===== config.mk =====
export PLATFORM = ihp-sg13g2
export DESIGN_NAME = pll_spi_cfg
export DESIGN_NICKNAME = d
export VERILOG_FILES = /design/src/rtl/pll_spi_cfg.sv
export SDC_FILE = /design/constraint.sdc
export NUM_CORES = 1
export LEC_CHECK = 0
export BUFFER_PORTS_ARGS = -buffer_cell sg13g2_buf_1
export CAP_MARGIN = 20
export CORE_MARGIN = 24
export CORE_UTILIZATION = 30
export DETAILED_ROUTE_END_ITERATION = 10
export PLACE_DENSITY = 0.54
export SETUP_SLACK_MARGIN = 0.15
export SYNTH_ARGS = -nofsm -noshare
export SYNTH_HDL_FRONTEND = slang
export SYNTH_SLANG_ARGS = --single-unit

===== constraint.sdc =====
create_clock -name clk -period 2.7 [get_ports clk]
set_input_delay 0.54 -clock clk [delete_from_list [all_inputs] [get_ports clk]]
set_output_delay 0.54 -clock clk [all_outputs]
set_load 0.01 [all_outputs]

===== src/rtl/pll_spi_cfg.sv =====
// Runtime-reconfigurable serial programmer for ADF4158/ADF4159-class PLLs: shadow register file,
// dirty-register flush (MSB first, highest index first) with LE framing. Optional PLL_LOCK_WAIT_EN.
module pll_spi_cfg #(
  parameter int unsigned NUM_REGS     = 10,
  parameter int unsigned REG_W        = 32,
  parameter int unsigned CLK_DIV      = 2,
  parameter int unsigned LE_HOLD      = 2,
  parameter int unsigned LOCK_TIMEOUT = 4096
) (
  input  logic                        clk,
  input  logic                        rst_n,
  input  logic                        wr_en,
  input  logic [$clog2(NUM_REGS)-1:0] wr_addr,
  input  logic [REG_W-1:0]            wr_data,
  input  logic                        start,
  input  logic                        start_all,
  output logic                        busy,
  output logic                        done,
  output logic                        lock_err,
  output logic                        ce,
  output logic                        le,
  output logic                        sclk,
  output logic                        sdata,
  input  logic                        muxout,
  output logic                        lock
);

  localparam int unsigned ADDR_W  = $clog2(NUM_REGS);
  localparam int unsigned PH_MAX  = 2 * CLK_DIV - 1;
  localparam int unsigned PH_W    = (PH_MAX > 0) ? $clog2(PH_MAX + 1) : 1;
  localparam int unsigned BIT_W   = (REG_W > 1) ? $clog2(REG_W) : 1;
  localparam int unsigned CNT_MAX = (LOCK_TIMEOUT > LE_HOLD) ? LOCK_TIMEOUT : LE_HOLD;
  localparam int unsigned CNT_W   = $clog2(CNT_MAX + 1);

  localparam logic [2:0] S_IDLE  = 3'd0;
  localparam logic [2:0] S_SCAN  = 3'd1;
  localparam logic [2:0] S_LOAD  = 3'd2;
  localparam logic [2:0] S_SHIFT = 3'd3;
  localparam logic [2:0] S_LATCH = 3'd4;
  localparam logic [2:0] S_DONE  = 3'd5;
`ifdef PLL_LOCK_WAIT_EN
  localparam logic [2:0] S_WAIT_LOCK = 3'd6;
`endif

  logic [2:0]        state, state_d;
  logic [ADDR_W-1:0] cur_idx, cur_d;
  logic              scan_all, scan_all_d;
  logic [PH_W-1:0]   ph, ph_d;
  logic [BIT_W-1:0]  bit_cnt, bit_d;
  logic [CNT_W-1:0]  cnt, cnt_d;
  logic [REG_W-1:0]  shreg, shreg_d;
  logic              busy_d, done_d, le_d, sclk_d, sdata_d;
  logic              set_all, clr_dirty;
  logic              found, more, wr_ok;
  logic [ADDR_W-1:0] sel;
  logic              sync1;
  logic [NUM_REGS-1:0] dirty;
  logic [REG_W-1:0]  shadow [NUM_REGS];
`ifdef PLL_LOCK_WAIT_EN
  logic              lock_err_d;
`endif

  assign wr_ok = wr_en && (32'(wr_addr) < NUM_REGS);

  // Next-state, counters and next registered pin values
  always_comb begin
    state_d    = state;
    cur_d      = cur_idx;
    scan_all_d = scan_all;
    ph_d       = ph;
    bit_d      = bit_cnt;
    cnt_d      = cnt;
    shreg_d    = shreg;
    set_all    = 1'b0;
    clr_dirty  = 1'b0;
    found      = 1'b0;
    sel        = '0;
`ifdef PLL_LOCK_WAIT_EN
    lock_err_d = lock_err;
`endif
    // Highest dirty index below the last one sent (or any, on the first scan)
    for (int unsigned i = 0; i < NUM_REGS; i++) begin
      if (dirty[i] && (scan_all || (ADDR_W'(i) < cur_idx))) begin
        found = 1'b1;
        sel   = ADDR_W'(i);
      end
    end
    // Lookahead so the last word goes straight to completion; includes a same-cycle write
    more = found || (wr_ok && (wr_addr < cur_idx));

    case (state)
      S_IDLE: begin
        if (ce && (start || start_all)) begin
          state_d    = S_SCAN;
          scan_all_d = 1'b1;
          set_all    = start_all;
`ifdef PLL_LOCK_WAIT_EN
          lock_err_d = 1'b0;
`endif
        end
      end
      S_SCAN: begin
        scan_all_d = 1'b0;
        if (found) begin
          cur_d   = sel;
          state_d = S_LOAD;
        end else begin
          state_d = S_DONE;
        end
      end
      S_LOAD: begin
        shreg_d   = shadow[cur_idx];
        clr_dirty = 1'b1;
        ph_d      = '0;
        bit_d     = '0;
        state_d   = S_SHIFT;
      end
      S_SHIFT: begin
        if (ph == PH_W'(PH_MAX)) begin
          ph_d = '0;
          if (bit_cnt == BIT_W'(REG_W - 1)) begin
            cnt_d   = '0;
            state_d = S_LATCH;
          end else begin
            bit_d   = bit_cnt + 1'b1;
            shreg_d = {shreg[REG_W-2:0], 1'b0};
          end
        end else begin
          ph_d = ph + 1'b1;
        end
      end
      S_LATCH: begin
        if (cnt == CNT_W'(LE_HOLD - 1)) begin
          if (more) begin
            state_d = S_SCAN;
          end else begin
`ifdef PLL_LOCK_WAIT_EN
            cnt_d   = '0;
            state_d = S_WAIT_LOCK;
`else
            state_d = S_DONE;
`endif
          end
        end else begin
          cnt_d = cnt + 1'b1;
        end
      end
`ifdef PLL_LOCK_WAIT_EN
      S_WAIT_LOCK: begin
        if (lock) begin
          lock_err_d = 1'b0;
          state_d    = S_DONE;
        end else if (cnt == CNT_W'(LOCK_TIMEOUT - 1)) begin
          lock_err_d = 1'b1;
          state_d    = S_DONE;
        end else begin
          cnt_d = cnt + 1'b1;
        end
      end
`endif
      S_DONE:  state_d = S_IDLE;
      default: state_d = S_IDLE;
    endcase

    busy_d  = (state_d != S_IDLE) && (state_d != S_DONE);
    done_d  = (state_d == S_DONE);
    le_d    = (state_d != S_SHIFT);
    sclk_d  = (state_d == S_SHIFT) && (ph_d >= PH_W'(CLK_DIV));
    sdata_d = (state_d == S_SHIFT) && shreg_d[REG_W-1];
  end

  // FSM state and registered device pins
  always_ff @(posedge clk or negedge rst_n) begin
    if (!rst_n) begin
      state    <= S_IDLE;
      cur_idx  <= '0;
      scan_all <= 1'b0;
      ph       <= '0;
      bit_cnt  <= '0;
      cnt      <= '0;
      shreg    <= '0;
      busy     <= 1'b0;
      done     <= 1'b0;
      ce       <= 1'b0;
      le       <= 1'b1;
      sclk     <= 1'b0;
      sdata    <= 1'b0;
    end else begin
      state    <= state_d;
      cur_idx  <= cur_d;
      scan_all <= scan_all_d;
      ph       <= ph_d;
      bit_cnt  <= bit_d;
      cnt      <= cnt_d;
      shreg    <= shreg_d;
      busy     <= busy_d;
      done     <= done_d;
      ce       <= 1'b1;
      le       <= le_d;
      sclk     <= sclk_d;
      sdata    <= sdata_d;
    end
  end

  // Shadow file; a host write re-marks dirty even in the cycle the word is snapshotted
  always_ff @(posedge clk or negedge rst_n) begin
    if (!rst_n) begin
      for (int unsigned i = 0; i < NUM_REGS; i++) shadow[i] <= '0;
      dirty <= '1;
    end else begin
      if (set_all) dirty <= '1;
      if (clr_dirty) dirty[cur_idx] <= 1'b0;
      if (wr_ok) begin
        shadow[wr_addr] <= wr_data;
        dirty[wr_addr]  <= 1'b1;
      end
    end
  end

  // Two-flop synchroniser for the asynchronous MUXOUT
  always_ff @(posedge clk or negedge rst_n) begin
    if (!rst_n) begin
      sync1 <= 1'b0;
      lock  <= 1'b0;
    end else begin
      sync1 <= muxout;
      lock  <= sync1;
    end
  end

`ifdef PLL_LOCK_WAIT_EN
  always_ff @(posedge clk or negedge rst_n) begin
    if (!rst_n) lock_err <= 1'b0;
    else        lock_err <= lock_err_d;
  end
`else
  assign lock_err = 1'b0;
`endif

endmodule


==> flow_summary.ini <==
[status]
status = finished, final reports clean

[global_route]
antenna_found_initial = 1
grt_pass1_wl_um = 101000
grt_overflow_total = 0
grt_max_degree = 9
grt_pass1_vias = 13129
grt_use_total = 0.0604

[sta]
clock_skew_ps = 9.21
fin_ws_ps = 670
maxSlewHeadroom = 0.803
max_freq_ghz = 0.493
fin_setup_tns_ps = 0
slew_violations = 0
worst-slew-pin-transition_ps = 495
rsz0062_at_grt = false
drv_fanout = 0
finalSetupViolCount = 0
period_needed_ps = 2030
finalHoldViolCount = 0
period_share = 0.752

[logic_synthesis]
yosys_warnings = 1
syn_area_sq_mm = 0.0333
netlist_instances = 1443
synth_seq_area_share = 0.586
ys_ff_latch = 398
syn_nets = 1485
syn_area_per_cell_sq_um = 23.1
synth_cell_types = 35

[clock_tree]
cts_sinks = 398
clkTransAtPathRegs_ps = 30
cts_tree = built
postCtsSetupBuffers = 0
ctsHoldBuffers = 0
cts_buffers = 59
insertion_delay_ps = 290
clockBufferDepth = 3
root_buffer = buf_16
cts_resized = 0
htreeDepth = 3

[critical_path]
worst_path_max_delay_cell = nor2b_1
cp_top_family = buffers and inverters
cp_cell_sequence = nor2b_1 -> buf_1 -> and2_1 -> buf_4 -> buf_1 -> a22oi_1 -> o21ai_1 -> a22oi_1 -> inv_1
crit_arrival_ps = 2200
path_max_fanout = 8
worstPathRequired_ps = 2870
path_buf_inv = 4
cpPeakStageDelay_ps = 400
cp-end-kind = flop
worstSetupStartpointType = flop
worst-setup-path-type = reg -> reg

[power]
powerDensity_mw_per_mm2 = 434
irDropWorstVdd_mv = 6.12
p_leak_nw = 4780

[floorplanning]
rows = 87
io_pins = 50
die_w_um = 381
fp.dieH_um = 381
start_util = 0.304
nWellTaps = 0
core_area_sq_mm = 0.110
dieArea_sq_mm = 0.145

[finish]
nets = 1681
drive_gt1_frac = 0.0639
n_antenna_cell = 0
fin_util = 0.340
area_growth_pct = 11.9

[route]
ant_nets = 0
wl_per_cell_um = 41.1
first_pass_iters = 6
via_per_inst = 7.18
dr_wl_metal3_um = 32300
drcViolationCount = 0
drt-initial-drc-count = 514
routed_wirelength_um = 67600
drt-metal2-wl_um = 34500
vias = 11805
wl_metal4_um = 657

[placement]
place_worst_setup_slack_ps = 643
portBuffers = 48
gp_congestion = 0.447
place_hpwl_um = 49400

[job]
cap_violations = 0

[min_path]
hold_class = reg -> reg
area by class of cell:
class                   count  area [sq um]
fillers                  6730         72300
flip-flops and latches    398         19500
multi-input cells         869         12500
clock buffers              65          2950
repair buffers            284          2190
inverters                  25           136
tie cells                   2          14.5
clock inverters             1          7.26
power by group:
group | internal, mW | switching (mW) | total, mW
Combinational | 0.771 | 0.407 | 1.18
Sequential | 9.36 | 0.360 | 9.72
Clock | 3.50 | 1.78 | 5.28
routing by layer:
layer,track usage,vias to the layer above,share of wire
Metal1,-,5965,-
Metal2,0.139,5723,0.51
Metal3,0.106,117,0.48
Metal4,0.000146,0,0.0097
Metal5,0,-,0
flip-flops by register name, summed over array words and instances (netlist names), 2 cells and up:
| register | flops |
|---|---|
| shadow | 320 |
| shreg | 32 |
| cnt | 13 |
| dirty | 10 |
| bit_cnt | 5 |
| cur_idx | 4 |
| state | 3 |
| ph | 2 |
per-stage QoR:
step	instance area [sq um]	power, mW	instances	hold WS (ps)
6_report	37300	16.2	1644	193
5_1_grt	37300	16.6	1644	196
4_1_cts	37300	16.2	1644	193
3_5_place_dp	34300	11.0	1578	186
3_3_place_gp	34300	10.9	1578	187
2_1_floorplan	33300	10.6	1443	184
kinds of logic after synthesis:
| family | Yosys count | share of synthesized area |
|---|---|---|
| compound gates | 225 | 0.0726 |
| xor+xnor | 7 | 0.00305 |
| buf+inv | 174 | 0.0398 |
| flops | 398 | 0.586 |
| mux | 392 | 0.236 |
| other cells | 2 | 0.000436 |
| simple gates | 245 | 0.0622 |
worst paths after layout:
kind / from / end / slack (ps) / cells past startpoint
worst max-delay path: cur_idx[2]$_DFFE_PN0P_ / shreg[0]$_DFFE_PN0P_ / 670 / 9
worst min-delay path: sync1$_DFF_PN0_ / lock$_DFF_PN0_ / 190 / 0
worst max register to register: cur_idx[2]$_DFFE_PN0P_ / shreg[0]$_DFFE_PN0P_ / 670 / 9
worst min register to register: sync1$_DFF_PN0_ / lock$_DFF_PN0_ / 190 / 0
max in group asynchronous: rst_n / shreg[2]$_DFFE_PN0P_ / 1240 / 4
min in group asynchronous: rst_n / shadow[110]$_DFFE_PN0P_ / 710 / 1
cell usage after synthesis (all sizes together):
cell | instances | area (sq um)
or4 | 1 | 14.5
nor2b | 12 | 109
o21ai | 68 | 617
inv | 25 | 136
mux2 | 354 | 6420
a221oi | 43 | 624
or3 | 3 | 38.1
nand4 | 8 | 87.1
nand3b | 2 | 25.4
buf | 149 | 1190
nor3 | 15 | 136
and3 | 2 | 25.4
nand2b | 10 | 90.7
or2 | 7 | 63.5
a21o | 5 | 65.3
a21oi | 41 | 372
nand2 | 78 | 566
a22oi | 68 | 738
tielo | 1 | 7.26
and2 | 27 | 245
mux4 | 38 | 1450
nor2 | 56 | 410
xor2 | 5 | 72.6
nand3 | 15 | 136
and4 | 4 | 58.1
tiehi | 1 | 7.26
xnor2 | 2 | 29.0
dfrbpq | 398 | 19500
nor4 | 5 | 65.3
worst register-to-register path: cells and delay by family, from the launching register on:
family | cells | stage delay (ps)
DFF | 1 | 250
buffers and inverters | 4 | 720
AOI/OAI and AO/OA | 3 | 300
and+or+nand+nor | 2 | 660
cell usage in the layout (no fill, tap or decap), types with 41 or more instances in the layout:
cell / n
a21oi_1: 41
a221oi_1: 43
a22oi_1: 68
buf_1: 248
buf_16: 65
dfrbpq_1: 398
mux2_1: 354
nand2_1: 78
nor2_1: 55
o21ai_1: 68
Note: power is estimated with default switching activity, not from simulation.
